The PDK used here is ASAP7 with modified .lib files: the timing, capacitance and power values were changed, while the .lef, .gds and wire RC files are unchanged. All results below are for the modified .lib, and differ from what the original PDK gives.

<file path="src/rtl/tft_bus_arbiter_pkg.sv">
`default_nettype none
// ============================================================================
// Module      : tft_bus_arbiter_pkg
// Description : Shared state encoding and TFT command bytes for the arbiter.
// Revision    : 1.0 - initial release
// ============================================================================
package tft_bus_arbiter_pkg;

    localparam logic [1:0] c_IDLE  = 2'd0;
    localparam logic [1:0] c_GRANT = 2'd1;
    localparam logic [1:0] c_DRAIN = 2'd2;

    // Command bytes already emitted by the drawing blocks
    localparam logic [7:0] c_CMD_CASET = 8'h2a;
    localparam logic [7:0] c_CMD_PASET = 8'h2b;
    localparam logic [7:0] c_CMD_RAMWR = 8'h2c;

endpackage
`default_nettype wire

</file>
<file path="src/rtl/tft_bus_arbiter_rr_priority_select.sv">
`default_nettype none
// ============================================================================
// Module      : rr_priority_select
// Description : Picks the first set request bit at or above rr_ptr, wrapping.
// Revision    : 1.0 - initial release
// ============================================================================
module rr_priority_select #(
    parameter int NUM_REQ = 3,
    parameter int PTR_W   = $clog2(NUM_REQ)
) (
    input  logic [NUM_REQ-1:0] req,
    input  logic [PTR_W-1:0]   rr_ptr,
    output logic [PTR_W-1:0]   winner,
    output logic               any
);

    logic [PTR_W:0]   w_sum;
    logic [PTR_W-1:0] w_idx;

    // Scan highest offset first so the lowest offset from rr_ptr wins last
    always_comb begin
        winner = '0;
        w_sum  = '0;
        w_idx  = '0;
        for (int k = NUM_REQ - 1; k >= 0; k--) begin
            w_sum = {1'b0, rr_ptr} + (PTR_W+1)'(k);
            if (w_sum >= (PTR_W+1)'(NUM_REQ)) begin
                w_sum = w_sum - (PTR_W+1)'(NUM_REQ);
            end
            w_idx = w_sum[PTR_W-1:0];
            if (req[w_idx]) begin
                winner = w_idx;
            end
        end
    end

    assign any = |req;

endmodule
`default_nettype wire

</file>
<file path="src/rtl/tft_bus_arbiter.sv">
`default_nettype none
// ============================================================================
// Module      : tft_bus_arbiter
// Description : Round-robin owner of the shared TFT byte stream.
// Revision    : 1.0 - initial release
// ============================================================================
module tft_bus_arbiter
    import tft_bus_arbiter_pkg::*;
#(
    parameter int NUM_REQ = 3,
    parameter int PTR_W   = $clog2(NUM_REQ)
) (
    input  logic                 clk,
    input  logic                 rst,
    input  logic [NUM_REQ-1:0]   req,
    input  logic [NUM_REQ-1:0]   req_dc,
    input  logic [NUM_REQ*8-1:0] req_data,
    input  logic [NUM_REQ-1:0]   req_transmit,
    output logic [NUM_REQ-1:0]   grant,
    output logic [NUM_REQ-1:0]   req_tft_busy,
    output logic                 tft_dc,
    output logic [7:0]           tft_data,
    output logic                 tft_transmit,
    input  logic                 tft_busy,
    output logic [PTR_W-1:0]     owner,
    output logic                 bus_active
);

    logic [1:0]         r_state;
    logic [NUM_REQ-1:0] r_grant;
    logic [PTR_W-1:0]   r_owner;
    logic [PTR_W-1:0]   r_rr_ptr;
    logic [PTR_W-1:0]   w_winner;
    logic               w_any;
    logic [7:0]         w_data;
    logic               w_dc;

    rr_priority_select #(
        .NUM_REQ (NUM_REQ),
        .PTR_W   (PTR_W)
    ) u_select (
        .req    (req),
        .rr_ptr (r_rr_ptr),
        .winner (w_winner),
        .any    (w_any)
    );

    always_ff @(posedge clk or posedge rst) begin
        if (rst) begin
            r_state  <= c_IDLE;
            r_grant  <= '0;
            r_owner  <= '0;
            r_rr_ptr <= '0;
        end else begin
            case (r_state)
                c_IDLE: begin
                    if (w_any) begin
                        r_grant <= NUM_REQ'(1) << w_winner;
                        r_owner <= w_winner;
                        r_state <= c_GRANT;
                    end
                end
                c_GRANT: begin
                    if (!req[r_owner]) begin
                        r_grant <= '0;
                        r_state <= c_DRAIN;
                    end
                end
                c_DRAIN: begin
                    // Hand over only once the last byte has fully shifted out
                    if (!tft_busy && !tft_transmit) begin
                        r_rr_ptr <= (r_owner == PTR_W'(NUM_REQ - 1)) ? '0 : r_owner + 1'b1;
                        r_state  <= c_IDLE;
                    end
                end
                default: begin
                    r_grant <= '0;
                    r_state <= c_IDLE;
                end
            endcase
        end
    end

    always_comb begin
        w_data = '0;
        w_dc   = 1'b0;
        for (int i = 0; i < NUM_REQ; i++) begin
            if (r_grant[i]) begin
                w_data = req_data[8*i +: 8];
                w_dc   = req_dc[i];
            end
        end
    end

    assign grant        = r_grant;
    assign owner        = r_owner;
    assign bus_active   = (r_state != c_IDLE);
    assign tft_transmit = |(req_transmit & r_grant);
    assign tft_data     = w_data;
    assign tft_dc       = w_dc;
    // Everyone but the owner sees a permanently busy driver
    assign req_tft_busy = ~r_grant | {NUM_REQ{tft_busy}};

endmodule
`default_nettype wire

</file>
<file path="config.mk">
export PLATFORM = asap7
export DESIGN_NAME = tft_bus_arbiter
export DESIGN_NICKNAME = d
export VERILOG_FILES = /design/src/rtl/tft_bus_arbiter_pkg.sv /design/src/rtl/tft_bus_arbiter_rr_priority_select.sv /design/src/rtl/tft_bus_arbiter.sv
export SDC_FILE = /design/constraint.sdc
export NUM_CORES = 1
export LEC_CHECK = 0
export BUFFER_PORTS_ARGS = -buffer_cell BUFx4_ASAP7_75t_R
export CORE_MARGIN = 0.75
export CORE_UTILIZATION = 40
export CORNER = WC
export CTS_CLUSTER_SIZE = 20
export DETAILED_ROUTE_END_ITERATION = 7
export PLACE_DENSITY_LB_ADDON = 0.1
export SETUP_SLACK_MARGIN = 50.0
export SYNTH_ARGS = -nofsm -noshare
export SYNTH_HDL_FRONTEND = slang
export SYNTH_SLANG_ARGS = --single-unit
export WC_NLDM_LIB_FILES = /design/modified/asap7sc7p5t_AO_RVT_SS_nldm_211120.lib /design/modified/asap7sc7p5t_INVBUF_RVT_SS_nldm_220122.lib /design/modified/asap7sc7p5t_OA_RVT_SS_nldm_211120.lib /design/modified/asap7sc7p5t_SIMPLE_RVT_SS_nldm_211120.lib /design/modified/asap7sc7p5t_SEQ_RVT_SS_nldm_220123.lib
</file>
<file path="constraint.sdc">
# times in ps, capacitances in fF
create_clock -name clk -period 570 [get_ports clk]
set_input_delay 0 -clock clk [delete_from_list [all_inputs] [get_ports clk]]
set_output_delay 0 -clock clk [all_outputs]
set_load 5 [all_outputs]
</file>
<file path="asap7_excerpts/config.mk">
# Excerpt of asap7/config.mk
# The design's config.mk overrides what is set with ?=.
export DONT_USE_CELLS          = *x1p*_ASAP7* *xp*_ASAP7*
export DONT_USE_CELLS          += SDF* ICG*
export PLACE_DENSITY ?= 0.60
export MIN_ROUTING_LAYER       ?= M2
export MIN_CLK_ROUTING_LAYER   ?= M4
export MAX_ROUTING_LAYER       ?= M7
</file>
<file path="asap7_excerpts/tech.lef">
# Excerpt of asap7/lef/asap7_tech_1x_201209.lef
LAYER M1
  TYPE ROUTING ;
  DIRECTION VERTICAL ;
  PITCH 0.036 ;
  WIDTH 0.018 ;
END M1
LAYER M2
  TYPE ROUTING ;
  DIRECTION HORIZONTAL ;
  WIDTH 0.018 ;
  PITCH 0.045 0.036 ;
END M2
LAYER M3
  TYPE ROUTING ;
  DIRECTION VERTICAL ;
  PITCH 0.036 ;
  WIDTH 0.018 ;
END M3
LAYER M4
  TYPE ROUTING ;
  DIRECTION HORIZONTAL ;
  PITCH 0.048 ;
  WIDTH 0.024 ;
END M4
LAYER M5
  TYPE ROUTING ;
  DIRECTION VERTICAL ;
  PITCH 0.048 ;
  WIDTH 0.024 ;
END M5
LAYER M6
  TYPE ROUTING ;
  DIRECTION HORIZONTAL ;
  PITCH 0.064 ;
  WIDTH 0.032 ;
END M6
LAYER M7
  TYPE ROUTING ;
  DIRECTION VERTICAL ;
  PITCH 0.064 ;
  WIDTH 0.032 ;
  TYPE ROUTING ;
  DIRECTION VERTICAL ;
END M7
# Excerpt of asap7/lef/asap7sc7p5t_28_R_1x_220121a.lef
SITE asap7sc7p5t
  CLASS CORE ;
  SIZE 0.054 BY 0.270 ;
END asap7sc7p5t
</file>
<file path="asap7_excerpts/setRC.tcl">
# Excerpt of asap7/setRC.tcl
# Resistance in kohm and capacitance in fF, per um of wire. Final timing uses extracted values instead.
set_layer_rc -layer M2 -resistance 4.62311E-02 -capacitance 1.84542E-01
set_layer_rc -layer M3 -resistance 3.63251E-02 -capacitance 1.53955E-01
set_layer_rc -layer M4 -resistance 2.03083E-02 -capacitance 1.89434E-01
set_layer_rc -layer M5 -resistance 1.93005E-02 -capacitance 1.71593E-01
set_layer_rc -layer M6 -resistance 1.18619E-02 -capacitance 1.76146E-01
set_layer_rc -layer M7 -resistance 1.25311E-02 -capacitance 1.47030E-01
set_wire_rc -signal -resistance 3.23151E-02 -capacitance 1.73323E-01
set_wire_rc -clock -resistance 5.13971E-02 -capacitance 1.44549E-01
</file>
<file path="asap7_excerpts/modified/cells.lib">
/* modified .lib (not the original values) */
/* An excerpt, not the whole library; the values are the modified ones that the flow read. It holds,
   for a selection of cell families, the type with the most total area after synthesis (run 1). It
   also covers part of the worst setup path after synthesis (run 1). Delay tables are given for some
   arcs of that path, cut to the rows and columns near its slews and loads. Where several tables fit
   an arc's edges, the slowest sets its delay; tables that set no delay on this path are left out.
   The other tables are samples, cut to their first index points. Units and nominal conditions, the
   same in each file, are given once. Everything else is left out. */
/* /design/modified/asap7sc7p5t_AO_RVT_SS_nldm_211120.lib (modified) */
library (asap7sc7p5t_AO_RVT_SS_nldm_211120) {
  delay_model : table_lookup;
  capacitive_load_unit (1,ff);
  leakage_power_unit : "1pW";
  time_unit : "1ps";
  voltage_unit : "1V";
  nom_voltage : 0.63;
  lu_table_template (delay_template_7x7_x1) {
    variable_1 : input_net_transition;
    variable_2 : total_output_net_capacitance;
  }
  power_lut_template (power_template_7x7_x1) {
    variable_1 : input_transition_time;
    variable_2 : total_output_net_capacitance;
  }
  cell (AO221x1_ASAP7_75t_R) {
    area : 0.1458;
    leakage_power () {
      value : 1086.86;
    }
    pin (Y) {
      direction : output;
      function : "(A1 * A2) + (B1 * B2) + (C)";
      max_capacitance : 46.08;
      internal_power () {
        related_pin : "C";
        when : "(!A1 * !A2 * !B1 * !B2)";
        rise_power (power_template_7x7_x1) {
          index_1 ("5, 10, 20");
          index_2 ("0.72, 1.44");
          values ( \
            "0.0908457, 0.0939802", \
            "0.089403, 0.0926155", \
            "0.0860674, 0.0887656" \
          );
        }
      }
    }
    pin (A1) {
      direction : input;
      capacitance : 0.279779;
      rise_capacitance : 0.277964;
      fall_capacitance : 0.279779;
    }
    pin (A2) {
      direction : input;
      capacitance : 0.258988;
      rise_capacitance : 0.258406;
      fall_capacitance : 0.258988;
    }
    pin (B1) {
      direction : input;
      capacitance : 0.30954;
      rise_capacitance : 0.309469;
      fall_capacitance : 0.30954;
    }
    pin (B2) {
      direction : input;
      capacitance : 0.288679;
      rise_capacitance : 0.288679;
      fall_capacitance : 0.286061;
    }
    pin (C) {
      direction : input;
      capacitance : 0.286653;
      rise_capacitance : 0.283971;
      fall_capacitance : 0.286653;
    }
  }
  cell (AO222x2_ASAP7_75t_R) {
    area : 0.17496;
    pin (Y) {
      direction : output;
      function : "(A1 * A2) + (B1 * B2) + (C1 * C2)";
      max_capacitance : 92.16;
      timing () {
        related_pin : "C2";
        timing_sense : positive_unate;
        timing_type : combinational;
        when : "(A1 * !A2 * B1 * !B2 * C1)";
        cell_fall (delay_template_7x7_x1) {
          index_1 ("20, 40");
          index_2 ("1.44, 2.88, 5.76");
          values ( \
            "59.629, 65.9356, 75.7597", \
            "64.3268, 70.6276, 80.4483" \
          );
        }
      }
    }
    pin (A1) {
      direction : input;
      capacitance : 0.323759;
      rise_capacitance : 0.321247;
      fall_capacitance : 0.323759;
    }
    pin (A2) {
      direction : input;
      capacitance : 0.304667;
      rise_capacitance : 0.304667;
      fall_capacitance : 0.304;
    }
    pin (B1) {
      direction : input;
      capacitance : 0.321793;
      rise_capacitance : 0.318957;
      fall_capacitance : 0.321793;
    }
    pin (B2) {
      direction : input;
      capacitance : 0.294555;
      rise_capacitance : 0.294555;
      fall_capacitance : 0.293418;
    }
    pin (C1) {
      direction : input;
      capacitance : 0.350366;
      rise_capacitance : 0.350366;
      fall_capacitance : 0.349732;
    }
    pin (C2) {
      direction : input;
      capacitance : 0.32261;
      rise_capacitance : 0.32261;
      fall_capacitance : 0.319112;
    }
  }
}
/* /design/modified/asap7sc7p5t_INVBUF_RVT_SS_nldm_220122.lib (modified) */
library (asap7sc7p5t_INVBUF_RVT_SS_nldm_211120) {
  lu_table_template (delay_template_7x7_x1) {
    variable_1 : input_net_transition;
    variable_2 : total_output_net_capacitance;
  }
  power_lut_template (power_template_7x7_x1) {
    variable_1 : input_transition_time;
    variable_2 : total_output_net_capacitance;
  }
  cell (BUFx2_ASAP7_75t_R) {
    area : 0.0729;
    leakage_power () {
      value : 867.514;
    }
    pin (Y) {
      direction : output;
      function : "A";
      max_capacitance : 92.16;
      internal_power () {
        related_pin : "A";
        rise_power (power_template_7x7_x1) {
          index_1 ("5, 10, 20");
          index_2 ("1.44, 2.88, 5.76");
          values ( \
            "0.0958538, 0.10022, 0.103636", \
            "0.0945287, 0.0987483, 0.102201", \
            "0.0916132, 0.0951888, 0.0988344" \
          );
        }
      }
    }
    pin (A) {
      direction : input;
      capacitance : 0.38494;
      rise_capacitance : 0.38494;
      fall_capacitance : 0.384845;
    }
  }
  cell (BUFx6f_ASAP7_75t_R) {
    area : 0.1458;
    pin (Y) {
      direction : output;
      function : "A";
      max_capacitance : 184.32;
      timing () {
        related_pin : "A";
        timing_sense : positive_unate;
        timing_type : combinational;
        cell_fall (delay_template_7x7_x1) {
          index_1 ("20, 40, 80");
          index_2 ("5.76, 11.52");
          values ( \
            "23.5005, 27.6218", \
            "28.5402, 32.6399", \
            "36.1235, 40.4678" \
          );
        }
      }
    }
    pin (A) {
      direction : input;
      capacitance : 0.850622;
      rise_capacitance : 0.850622;
      fall_capacitance : 0.849695;
    }
  }
  cell (INVx1_ASAP7_75t_R) {
    area : 0.04374;
    leakage_power () {
      value : 289.935;
    }
    pin (Y) {
      direction : output;
      function : "!A";
      max_capacitance : 46.08;
    }
    pin (A) {
      direction : input;
      capacitance : 0.387773;
      rise_capacitance : 0.387773;
      fall_capacitance : 0.387335;
    }
  }
  cell (INVx5_ASAP7_75t_R) {
    area : 0.10206;
    pin (Y) {
      direction : output;
      function : "!A";
      max_capacitance : 184.32;
      timing () {
        related_pin : "A";
        timing_sense : negative_unate;
        timing_type : combinational;
        cell_fall (delay_template_7x7_x1) {
          index_1 ("20, 40, 80, 160");
          index_2 ("5.76, 11.52, 23.04");
          values ( \
            "17.0214, 23.3343, 35.7247", \
            "23.1719, 31.4362, 44.2915", \
            "31.2602, 43.0063, 59.8661", \
            "42.3794, 58.7901, 83.0817" \
          );
        }
      }
    }
    pin (A) {
      direction : input;
      capacitance : 1.80752;
      rise_capacitance : 1.80752;
      fall_capacitance : 1.80561;
    }
  }
}
/* /design/modified/asap7sc7p5t_OA_RVT_SS_nldm_211120.lib (modified) */
library (asap7sc7p5t_OA_RVT_SS_nldm_211120) {
  lu_table_template (delay_template_7x7_x1) {
    variable_1 : input_net_transition;
    variable_2 : total_output_net_capacitance;
  }
  cell (OA21x2_ASAP7_75t_R) {
    area : 0.10206;
    leakage_power () {
      value : 898.445;
    }
    pin (Y) {
      direction : output;
      function : "(A1 * B) + (A2 * B)";
      max_capacitance : 92.16;
    }
    pin (A1) {
      direction : input;
      capacitance : 0.353973;
      rise_capacitance : 0.350748;
      fall_capacitance : 0.353973;
    }
    pin (A2) {
      direction : input;
      capacitance : 0.374618;
      rise_capacitance : 0.374618;
      fall_capacitance : 0.37408;
    }
    pin (B) {
      direction : input;
      capacitance : 0.36681;
      rise_capacitance : 0.36681;
      fall_capacitance : 0.362627;
    }
  }
  cell (OAI21x1_ASAP7_75t_R) {
    area : 0.11664;
    pin (Y) {
      direction : output;
      function : "(!A1 * !A2) + (!B)";
      max_capacitance : 46.08;
      timing () {
        related_pin : "B";
        timing_sense : negative_unate;
        timing_type : combinational;
        when : "(!A1 * A2)";
        cell_rise (delay_template_7x7_x1) {
          index_1 ("20, 40");
          index_2 ("0.72, 1.44");
          values ( \
            "13.3895, 16.4205", \
            "17.6747, 21.9078" \
          );
        }
      }
    }
    pin (A1) {
      direction : input;
      capacitance : 0.709486;
      rise_capacitance : 0.709486;
      fall_capacitance : 0.702751;
    }
    pin (A2) {
      direction : input;
      capacitance : 0.603313;
      rise_capacitance : 0.603313;
      fall_capacitance : 0.602024;
    }
    pin (B) {
      direction : input;
      capacitance : 0.805616;
      rise_capacitance : 0.804982;
      fall_capacitance : 0.805616;
    }
  }
}
/* /design/modified/asap7sc7p5t_SIMPLE_RVT_SS_nldm_211120.lib (modified) */
library (asap7sc7p5t_SIMPLE_RVT_SS_nldm_211120) {
  lu_table_template (delay_template_7x7_x1) {
    variable_1 : input_net_transition;
    variable_2 : total_output_net_capacitance;
  }
  cell (AND2x2_ASAP7_75t_R) {
    area : 0.08748;
    leakage_power () {
      value : 1761.6;
    }
    pin (Y) {
      direction : output;
      function : "(A * B)";
      max_capacitance : 92.16;
      timing () {
        related_pin : "A";
        timing_sense : positive_unate;
        timing_type : combinational;
        cell_rise (delay_template_7x7_x1) {
          index_1 ("5, 10");
          index_2 ("1.44, 2.88");
          values ( \
            "22.9486, 27.55", \
            "24.105, 28.7042" \
          );
        }
      }
    }
    pin (A) {
      direction : input;
      capacitance : 0.344572;
      rise_capacitance : 0.344572;
      fall_capacitance : 0.336609;
    }
    pin (B) {
      direction : input;
      capacitance : 0.377599;
      rise_capacitance : 0.377214;
      fall_capacitance : 0.377599;
    }
  }
  cell (NAND2x1_ASAP7_75t_R) {
    area : 0.08748;
    leakage_power () {
      value : 458.955;
    }
    pin (Y) {
      direction : output;
      function : "(!A) + (!B)";
      max_capacitance : 46.08;
      timing () {
        related_pin : "A";
        timing_sense : negative_unate;
        timing_type : combinational;
        cell_rise (delay_template_7x7_x1) {
          index_1 ("5, 10");
          index_2 ("0.72, 1.44");
          values ( \
            "16.4549, 21.6725", \
            "18.2623, 23.5247" \
          );
        }
      }
    }
    pin (A) {
      direction : input;
      capacitance : 0.601184;
      rise_capacitance : 0.601184;
      fall_capacitance : 0.580073;
    }
    pin (B) {
      direction : input;
      capacitance : 0.600889;
      rise_capacitance : 0.600829;
      fall_capacitance : 0.600889;
    }
  }
  cell (NOR2x1_ASAP7_75t_R) {
    area : 0.08748;
    leakage_power () {
      value : 527.487;
    }
    pin (Y) {
      direction : output;
      function : "(!A * !B)";
      max_capacitance : 46.08;
      timing () {
        related_pin : "A";
        timing_sense : negative_unate;
        timing_type : combinational;
        cell_rise (delay_template_7x7_x1) {
          index_1 ("5, 10");
          index_2 ("0.72, 1.44, 2.88");
          values ( \
            "16.1759, 21.57, 32.2405", \
            "18.0691, 23.5032, 34.2176" \
          );
        }
      }
    }
    pin (A) {
      direction : input;
      capacitance : 0.714556;
      rise_capacitance : 0.69395;
      fall_capacitance : 0.714556;
    }
    pin (B) {
      direction : input;
      capacitance : 0.726297;
      rise_capacitance : 0.726297;
      fall_capacitance : 0.724988;
    }
  }
  cell (OR2x2_ASAP7_75t_R) {
    area : 0.08748;
    leakage_power () {
      value : 1331.15;
    }
    pin (Y) {
      direction : output;
      function : "(A) + (B)";
      max_capacitance : 92.16;
    }
    pin (A) {
      direction : input;
      capacitance : 0.364236;
      rise_capacitance : 0.357775;
      fall_capacitance : 0.364236;
    }
    pin (B) {
      direction : input;
      capacitance : 0.374852;
      rise_capacitance : 0.374852;
      fall_capacitance : 0.374078;
    }
  }
  cell (OR5x1_ASAP7_75t_R) {
    area : 0.11664;
    pin (Y) {
      direction : output;
      function : "(A) + (B) + (C) + (D) + (E)";
      max_capacitance : 46.08;
      timing () {
        related_pin : "E";
        timing_sense : positive_unate;
        timing_type : combinational;
        cell_fall (delay_template_7x7_x1) {
          index_1 ("10, 20");
          index_2 ("0.72, 1.44, 2.88");
          values ( \
            "80.4182, 88.3634, 100.906", \
            "82.559, 90.4901, 103.007" \
          );
        }
      }
    }
    pin (A) {
      direction : input;
      capacitance : 0.371955;
      rise_capacitance : 0.371955;
      fall_capacitance : 0.370352;
    }
    pin (B) {
      direction : input;
      capacitance : 0.334749;
      rise_capacitance : 0.329947;
      fall_capacitance : 0.334749;
    }
    pin (C) {
      direction : input;
      capacitance : 0.333559;
      rise_capacitance : 0.327309;
      fall_capacitance : 0.333559;
    }
    pin (D) {
      direction : input;
      capacitance : 0.334545;
      rise_capacitance : 0.327182;
      fall_capacitance : 0.334545;
    }
    pin (E) {
      direction : input;
      capacitance : 0.363186;
      rise_capacitance : 0.355062;
      fall_capacitance : 0.363186;
    }
  }
  cell (TIEHIx1_ASAP7_75t_R) {
    area : 0.04374;
    leakage_power () {
      value : 0.880246;
    }
    pin (H) {
      direction : output;
      function : "1";
    }
  }
}
/* /design/modified/asap7sc7p5t_SEQ_RVT_SS_nldm_220123.lib (modified) */
library (asap7sc7p5t_SEQ_RVT_SS_nldm_220123) {
  lu_table_template (delay_template_7x7) {
    variable_1 : input_net_transition;
    variable_2 : total_output_net_capacitance;
  }
  power_lut_template (passive_power_template_7x1) {
    variable_1 : input_transition_time;
  }
  cell (DFFASRHQNx1_ASAP7_75t_R) {
    area : 0.37908;
    leakage_power () {
      value : 2002.19;
    }
    pin (QN) {
      direction : output;
      function : "IQN";
      max_capacitance : 46.08;
      timing () {
        related_pin : "CLK";
        timing_sense : non_unate;
        timing_type : rising_edge;
        cell_rise (delay_template_7x7) {
          index_1 ("5, 10");
          index_2 ("1.44, 2.88");
          values ( \
            "81.8711, 95.0839", \
            "83.6906, 96.8997" \
          );
        }
      }
    }
    pin (CLK) {
      direction : input;
      capacitance : 0.399263;
      rise_capacitance : 0.399263;
      fall_capacitance : 0.398724;
      internal_power () {
        when : "(!D * !RESETN * !SETN * !QN)";
        rise_power (passive_power_template_7x1) {
          index_1 ("5, 10, 20");
          values ( \
            "0.135852, 0.134845, 0.133252" \
          );
        }
      }
    }
    pin (D) {
      direction : input;
      capacitance : 0.485586;
      rise_capacitance : 0.485586;
      fall_capacitance : 0.479958;
    }
    pin (RESETN) {
      direction : input;
      capacitance : 0.647703;
      rise_capacitance : 0.647703;
      fall_capacitance : 0.644981;
    }
    pin (SETN) {
      direction : input;
      capacitance : 0.944297;
      rise_capacitance : 0.944297;
      fall_capacitance : 0.943828;
    }
    ff (IQN,IQNN) {
      clear : "!SETN";
      clocked_on : "CLK";
      next_state : "!D";
      preset : "!RESETN";
    }
  }
}
</file>
# results with the modified .lib
; The excerpt's cells in the synthesized netlist (run 1)
[synth_cell_usage]
columns = cell, n, total_area_um2
row1 = DFFASRHQNx1, 9, 3.412
row2 = AO221x1, 11, 1.604
row3 = BUFx2, 21, 1.531
row4 = OA21x2, 11, 1.123
row5 = AND2x2, 8, 0.700
row6 = INVx1, 8, 0.350
row7 = BUFx6f, 2, 0.292
row8 = NOR2x1, 3, 0.262
row9 = OAI21x1, 2, 0.233
row10 = AO222x2, 1, 0.175
row11 = NAND2x1, 2, 0.175
row12 = OR2x2, 2, 0.175
row13 = OR5x1, 1, 0.117
row14 = INVx5, 1, 0.102
row15 = TIEHIx1, 1, 0.044
row16 = types not in the excerpt (13), 21, 2.172
row17 = all cells, 104, 12.466

; Worst setup path after synthesis (run 1), arc by arc
; No wires, ideal clock.
[synth_launch]
path_kind = register to register
launch_clock_arrival_ps = 0.0
[synth_arcs]
columns = cell, arc, edges, in_slew_ps, output_load_fF, arc_delay_ps, t_out_ps
row1 = DFFASRHQNx1, CLK to QN, rise to rise, 0.0, 2.16, 86.7, 86.7
row2 = INVx5, A to Y, rise to fall, 50.9, 5.99, 25.7, 112.4
row3 = AO222x2, C2 to Y, fall to fall, 26.9, 0.85, 58.7, 171.1
row4 = BUFx6f, A to Y, fall to fall, 20.1, 6.96, 24.4, 195.5
row5 = OR5x1, E to Y, fall to fall, 13.9, 0.81, 82.2, 277.7
row6 = OAI21x1, B to Y, fall to rise, 30.5, 0.49, 14.5, 292.1
[synth_capture]
t_arrival_ps = 292.1
required_ps = 532.1
slack_ps = 239.9

# results with the modified .lib
==> results of run 1 <==
## report_power, final
part	leakage, nW	total, mW	switching [mW]	internal [mW]
clock	2.06	0.00925	0.00461	0.00465
sequential	9.92	0.0235	0.00808	0.0154
combinational	96.0	0.121	0.0624	0.0588
## how the worst max path moves through the flow
stage / start / to / slack, ps / cells after the start
final: grant[2]$_DFFE_PP0P_ / r_rr_ptr[1]$_DFFE_PP0P_ / 174 / 4
after global routing: grant[2]$_DFFE_PP0P_ / r_rr_ptr[1]$_DFFE_PP0P_ / 151 / 4
after CTS: grant[2]$_DFFE_PP0P_ / r_rr_ptr[1]$_DFFE_PP0P_ / 172 / 4
after detailed placement: grant[2]$_DFFE_PP0P_ / r_rr_ptr[1]$_DFFE_PP0P_ / 171 / 4
after global placement: grant[2]$_DFFE_PP0P_ / r_rr_ptr[1]$_DFFE_PP0P_ / 177 / 4
after floorplan: grant[0]$_DFFE_PP0P_ / r_rr_ptr[1]$_DFFE_PP0P_ / 240 / 5
## per-layer routing
metal	part of all wire, %	up-vias	track usage [%]
M1	-	438	-
M2	35	600	16.3
M3	47	81	14.8
M4	14	22	2.61
M5	4.3	0	3.39
M6	0	0	0
M7	0	-	0
## flip-flops by register name (all words and copies together) (netlist names)
signal    cells
r_rr_ptr      2
owner         2
r_state       2
grant         3
## stage by stage
stage	hold WS (ps)	total power [mW]	util, %	worst slack, ps
after CTS	4.55	0.155	60.4	172
final	4.65	0.154	60.4	174
after global placement	39.4	0.144	58.8	177
after floorplan	2.97	0.130	-	240
after detailed placement	41.0	0.145	58.8	171
after global routing	3.93	0.162	60.4	151
## cell type report
cell class                      instances  area [µm²]  area share, %
Tap cell                               40        1.17           6.43
Clock buffer                            4       0.321           1.77
Multi-Input combinational cell         59        6.55           36.1
Timing Repair Buffer                   56        5.66           31.2
Tie cell                                9       0.394           2.17
Sequential cell                         9        3.41           18.8
Inverter                               12       0.642           3.54
## cells by family (layout without fill, tap and decap cells)
kind of cell | count (synthesis) | count (layout) | synth area share, %
simple gates | 21 | 21 | 15.9
other cells | 1 | 9 | 0.351
compound gates | 38 | 38 | 36.6
buf+inv | 35 | 72 | 19.8
flops | 9 | 9 | 27.4
## synth_stat cells, types with 2 or more instances
library cell   n
AO221x1       11
INVx2          2
OR2x2          2
AO21x1         6
AND2x2         8
DFFASRHQNx1    9
NAND2x1        2
OAI21x1        2
OA21x2        11
INVx1          8
NOR2x1         3
BUFx2         21
AO33x2         2
BUFx6f         2
OA211x2        2
## worst max-delay path: stages, from the launching register on
cell         delay [ps]
DFFASRHQNx1         116
INVx1                65
AO222x2              80
OR5x1                87
OAI21x1              17
==> reports/metrics.yaml, run 1 <==
final_common_cell: "BUFx4"
vias: 1141
ys_seq_area_share_pct: 27.4
path_class: "reg -> reg"
rows: 20
cts_made_buffers: 3
cp.arrival_ps: 405
yosysUniqueCellTypes: 28
drtIter0Drc: 22
setup_viol: 0
min_period_over_period_pct: 69.5
track_usage_pct: 7.56
grt_overflow: 0
finalNonFillerCells: 189
grt_pass1_vias: 1037
antenna_cells: 0
final_net_count: 186
tightest_slew_ps: 119
ys_seq_elements: 9
root_buffer: "BUFx2"
ys.flop_type: "DFFASRHQNx1"
antenna_left: 0
p_leak_nw: 108
min_path_type: "in -> reg"
skew_ps: 3.18
power_density_nw_per_um2: 8490
slew_violations: 0
yosys-top-cells-area: "DFFASRHQNx1 27%, AO221x1 13%, BUFx2 12%, OA21x2 9.0%, AND2x2 5.6%"
wl_m3_um: 140
final_area_um2: 18.1
rsz0062_at_grt: "no"
placed_cells: 183
wl_per_cell_um: 1.59
setup.worst_path.start_class: "flip-flop"
relSlewSlack_pct: 62.9
hp-start: "tft_busy"
ctsHoldBuffers: 2
dr.pass1.iters: 3
cts_num_sinks: 9
cp.required_ps: 579
initial_core_util_pct: 41.5
finalHoldViolations: 0
place_area_um2: 17.7
status: "complete, no violations"
area_growth_pct: 45.5
coreArea_um2: 30.0
synthesis.area_um2: 12.5
routedLengthm2_um: 105
r2r-end: "r_rr_ptr[1]$_DFFE_PP0P_"
path_clk_slew_ps: 20
ctsResizeCount: 0
layout_common_cells: "55 x BUFx4, 11 x AO221x1, 11 x OA21x2"
reg2reg_from: "grant[2]$_DFFE_PP0P_"
clock_latency_ps: 39
grt_pass1_wl_um: 478
cts_buffer_depth: 2
vias_per_cell: 6.04
gp_congestion: 0.474
holdPathEnd: "r_rr_ptr[1]$_DFFE_PP0P_"
io_pins: 55
worst-r2r-cell-count: 4
synthCells: 104
htreeDepth: 1
async_flop_share_pct: 100
setup_tns_ps: 0
synth_area_leader_cell: "DFFASRHQNx1"
synth_top_area_share_pct: 27.4
syn_avg_cell_area_um2: 0.120
die_x_um: 7.08
period_needed_ps: 396
final_layout_size_suffix_gt1_share_pct: 61.1
regToRegSetupSlack_ps: 174
finalWirelength_um: 301
cts_tree: "done"
hold_depth: 3
remaining_drc_errors: 0
crit_fanout: 12
dieArea_um2: 50.2
drv_cap: 0
grt_start_max_net_pins: 13
dp_hpwl_um: 251
yosys_warnings: 1
port_buffers: 54
die_y_um: 7.08
post-cts-setup-buffers: 0
worstSetupEndpointType: "flip-flop"
irDropWorstVdd_mv: 4.30
max_freq_mhz: 2520
wl_m4_um: 41
fillers: 165
No activity file was read; power rests on OpenSTA's default activity.
==> run 2, diff against run 1 <==
Clock period 570 ps to 370 ps, I/O delays scaled along.
# results with the modified .lib
==> run 2 against run 1 <==
  * Final cell count rose by 1.6%
  * Largest cell class unchanged
  * Clock power rose by 50%
  * Largest power group unchanged
  * Critical endpoint unchanged
  * Clock skew fell by 0.69 ps
  * Utilization rose by 1.5 points
  * Die area did not move
  * Via count fell by 1.8%
==> reports/metrics.yaml, run 2 (synthesized netlist as in run 1, its figures left out) <==
grt_pass1_vias: 1112
worst_slack_ps: 67.0
die_y_um: 7.08
rows: 20
initial_core_util_pct: 41.5
drv_cap: 0
max_freq_mhz: 3300
wl_per_cell_um: 1.48
irDropWorstVdd_mv: 6.71
combPwrFrac_pct: 80.3
skew_ps: 2.49
p_int_mw: 0.127
place_worst_setup_slack_ps: 52.1
finalWirelength_um: 284
period_needed_ps: 303
vias: 1120
wl_m3_um: 134
p_sw_mw: 0.116
gp_congestion: 0.472
area_growth_pct: 49.0
wl_m4_um: 43
cts_num_sinks: 9
path_clk_slew_ps: 19
final_area_um2: 18.6
cp.arrival_ps: 311
dieArea_um2: 50.2
track_usage_pct: 7.28
final_core_util_pct: 61.8
layout_common_cells: "55 x BUFx4, 11 x AO221x1, 11 x OA21x2"
grt_start_max_net_pins: 13
cts_made_buffers: 3
slew_violations: 0
final_layout_size_suffix_gt1_share_pct: 61.8
worstSetupEndpointType: "flip-flop"
setup_viol: 0
largest_reg_flops: 3
power_density_nw_per_um2: 13100
io_pins: 55
pwr-share-clk_pct: 5.7
setup_tns_ps: 0
grt_overflow: 0
p_total_mw: 0.243
antenna_cells: 0
coreArea_um2: 30.0
min_period_over_period_pct: 81.9
grt_pass1_wl_um: 472
setup.worst_path.start_class: "flip-flop"
htreeDepth: 1
rsz0062_at_grt: "no"
finalNonFillerCells: 192
relSlewSlack_pct: 62.9
status: "complete, no violations"
p_seq_share_pct: 14.0
dp_hpwl_um: 238
antenna_left: 0
cts_tree: "done"
path_class: "reg -> reg"
min_path_type: "in -> reg"
p_leak_nw: 114
clock_latency_ps: 38
place_area_um2: 18.0
drtIter0Drc: 26
dr.pass1.iters: 4
fin_hold_ws_ps: 5.37
port_buffers: 54
cp.required_ps: 378
finalHoldViolations: 0
placed_cells: 185
tightest_slew_ps: 119
final_common_cell: "BUFx4"
vias_per_cell: 5.83
remaining_drc_errors: 0
root_buffer: "BUFx2"
crit_fanout: 5
final_net_count: 189
routedLengthm2_um: 90
swShare_pct: 47.7
cts_buffer_depth: 2
die_x_um: 7.08
run 2: what timing repair did:
item	CTS	global route
resized for setup	0	0
hold endpoints to repair	10	0
hold buffers	2	0
endpoints found under the setup margin	0	1
setup buffers	0	1
run 2: layer usage:
layer | track usage, % | share of wire, % | vias up
M1 | - | - | 444
M2 | 14.8 | 32 | 560
M3 | 14.9 | 47 | 90
M4 | 2.52 | 15 | 26
M5 | 3.39 | 5.3 | 0
M6 | 0 | 0 | 0
M7 | 0 | 0 | -
run 2: layout make-up:
| class | count | area, µm² |
|---|---|---|
| Timing Repair Buffer | 59 | 6.09 |
| Fill cell | 173 | 11.5 |
| Inverter | 12 | 0.642 |
| Multi-Input combinational cell | 59 | 6.55 |
| Sequential cell | 9 | 3.41 |
| Clock buffer | 4 | 0.321 |
| Tie cell | 9 | 0.394 |
| Tap cell | 40 | 1.17 |
run 2: path summary, 6_finish.rpt:
path                                         start                      end  slack, ps  cells past startpoint
max                           grant[2]$_DFFE_PP0P_  r_rr_ptr[1]$_DFFE_PP0P_         67                      4
max in group asynchronous                      rst     grant[1]$_DFFE_PP0P_        334                      3
min reg2reg                r_rr_ptr[1]$_DFFE_PP0P_  r_rr_ptr[1]$_DFFE_PP0P_         89                      1
min in group asynchronous                      rst  r_rr_ptr[1]$_DFFE_PP0P_          9                      3
min                                         req[0]     grant[0]$_DFFE_PP0P_          5                      2
max reg2reg                   grant[2]$_DFFE_PP0P_  r_rr_ptr[1]$_DFFE_PP0P_         67                      4
run 2: power by group through the flow:
stage                     registers (mW)  clock network (mW)  logic, mW
after floorplan                   0.0323                   0      0.168
after global placement            0.0342                   0      0.193
after detailed placement          0.0344                   0      0.194
after CTS                         0.0341              0.0140      0.195
after global routing              0.0354              0.0149      0.206
final                             0.0340              0.0139      0.195
run 2: critical path, stage by stage (launching register included):
cell and delay, ps:
DFFASRHQNx1 86, INVx1 24, AO222x2 70, OR5x1 78, OAI21x1 15
==> run 3, diff against run 2 <==
Clock period 370 ps to 290 ps, I/O delays scaled along.
# results with the modified .lib
==> run 3 against run 2 <==
  * The flow now finishes with violations (setup timing)
  * Clock-buffer cell count stayed put
  * Critical path depth unchanged
  * Sequential share of layout area is 1.5 points lower
  * Register-to-register slack worse by 75 ps
  * Cell area rose by 8.9%
  * Flip-flop and latch count is the same
  * Via count increased by 6.3%
  * Hold slack got worse by 1.8 ps
  * Setup slack lost 75 ps
  * Clock power increased by 29%
  * Total power grew 43%
  * Global-route usage rose by 0.77 points
  * Critical path type unchanged
  * Critical endpoint unchanged
==> reports/metrics.yaml, run 3 (synthesized netlist as in run 1, its figures left out) <==
dr.pass1.iters: 4
path_clk_slew_ps: 19
min_path_type: "in -> reg"
skew_ps: 2.19
layout_common_cells: "52 x BUFx4, 11 x AO221x1, 11 x OA21x2, 11 x BUFx6f"
status: "finished, violations left"
cts_num_sinks: 9
regArea_um2: 3.41
path_class: "reg -> reg"
io_pins: 55
multi_input_area_um2: 6.72
drv_cap: 0
wl_m4_um: 48
root_buffer: "BUFx2"
finalHoldViolations: 0
dp_hpwl_um: 262
gp_congestion: 0.497
vias: 1190
grt_start_max_net_pins: 12
setup.worst_path.start_class: "flip-flop"
p_leak_nw: 134
rows: 20
min_period_over_period_pct: 103
area_growth_pct: 62.2
remaining_drc_errors: 0
cts_made_buffers: 3
dieArea_um2: 50.2
irDropWorstVdd_mv: 10.1
die_y_um: 7.08
worstSetupEndpointType: "flip-flop"
port_buffers: 54
drtIter0Drc: 32
place_area_um2: 18.8
cts_tree: "done"
crit_fanout: 3
grt_overflow: 0
cp.arrival_ps: 304
htreeDepth: 1
tightest_slew_ps: 123
grt_pass1_wl_um: 511
violations: "setup timing"
die_x_um: 7.08
antenna_cells: 0
routedLengthm2_um: 101
relSlewSlack_pct: 61.5
final_net_count: 196
clock_latency_ps: 39
track_usage_pct: 8.05
rsz0062_at_grt: "yes"
grt_pass1_vias: 1159
setup_viol: 8
wl_m3_um: 152
worst_slack_ps: -7.60
fillers: 154
final_layout_size_suffix_gt1_share_pct: 65.4
initial_core_util_pct: 41.5
max_freq_mhz: 3360
wl_per_cell_um: 1.60
final_common_cell: "BUFx4"
regToRegSetupSlack_ps: -8
vias_per_cell: 5.98
final_area_um2: 20.2
period_needed_ps: 298
antenna_left: 0
coreArea_um2: 30.0
power_density_nw_per_um2: 17300
cp.required_ps: 296
finalWirelength_um: 318
cts_buffer_depth: 2
largest_reg_flops: 3
slew_violations: 0
place_worst_setup_slack_ps: -12.2
[run 3: final timing paths]
| kind | from | to | cells after the start |
|---|---|---|---|
| setup / recovery | grant[1]$_DFFE_PP0P_ | r_rr_ptr[1]$_DFFE_PP0P_ | 4 |
| hold reg to reg | r_rr_ptr[1]$_DFFE_PP0P_ | r_rr_ptr[1]$_DFFE_PP0P_ | 1 |
| max in group asynchronous | rst | grant[0]$_DFFE_PP0P_ | 3 |
| hold / removal | req[2] | owner[1]$_DFFE_PP0P_ | 2 |
| min in group asynchronous | rst | owner[1]$_DFFE_PP0P_ | 3 |
| setup reg to reg | grant[1]$_DFFE_PP0P_ | r_rr_ptr[1]$_DFFE_PP0P_ | 4 |
[run 3: timing repair]
| action | in CTS | in global routing |
|---|---|---|
| pin swaps | 1 | 2 |
| hold buffers | 1 | 0 |
| gates cloned | 0 | 0 |
| hold endpoints to repair | 9 | 0 |
| setup buffers | 1 | 3 |
| gates resized for setup | 6 | 5 |
| setup endpoints to repair | 19 | 22 |
[run 3: worst max-delay path: stages (launching register included)]
cell and delay, ps:
DFFASRHQNx1 92, INVx3 17, AO222x2 62, OR5x1 78, OAI21x1 15
[run 3: per-stage QoR]
step / TNS [ps] / hold slack (ps) / cells / total power, mW / util (%)
4_1_cts: -29.2 / 1.75 / 196 / 0.336 / 65.0
2_1_floorplan: -65.1 / 2.97 / 112 / 0.259 / -
3_3_place_gp: -4.48 / 38.4 / 190 / 0.307 / 62.5
6_report: -10.8 / 3.62 / 199 / 0.349 / 67.3
5_1_grt: -138 / 2.82 / 199 / 0.364 / 67.3
3_5_place_dp: -12.5 / 41.7 / 190 / 0.309 / 62.5
[run 3: metal layers]
layer  vias up  share of wire [%]  global-route usage (%)
M3          92                 48                    16.1
M7           -                  0                       0
M1         458                  -                       -
M4          24                 15                    3.70
M2         616                 32                    16.1
M5           0                4.7                    3.57
M6           0                  0                       0
[run 3: where the power goes]
group / total [mW] / switching (mW) / internal [mW]
sequential: 0.0425 / 0.0122 / 0.0303
clock: 0.0179 / 0.00875 / 0.00912
combinational: 0.288 / 0.138 / 0.150
[run 3: cell type report]
class | count | share of cell area, %
tie cells | 9 | 1.95
multi-input cells | 59 | 33.2
well taps | 40 | 5.77
repair buffers | 66 | 37.2
clock buffers | 4 | 1.59
flip-flops and latches | 9 | 16.9
inverters | 12 | 3.39
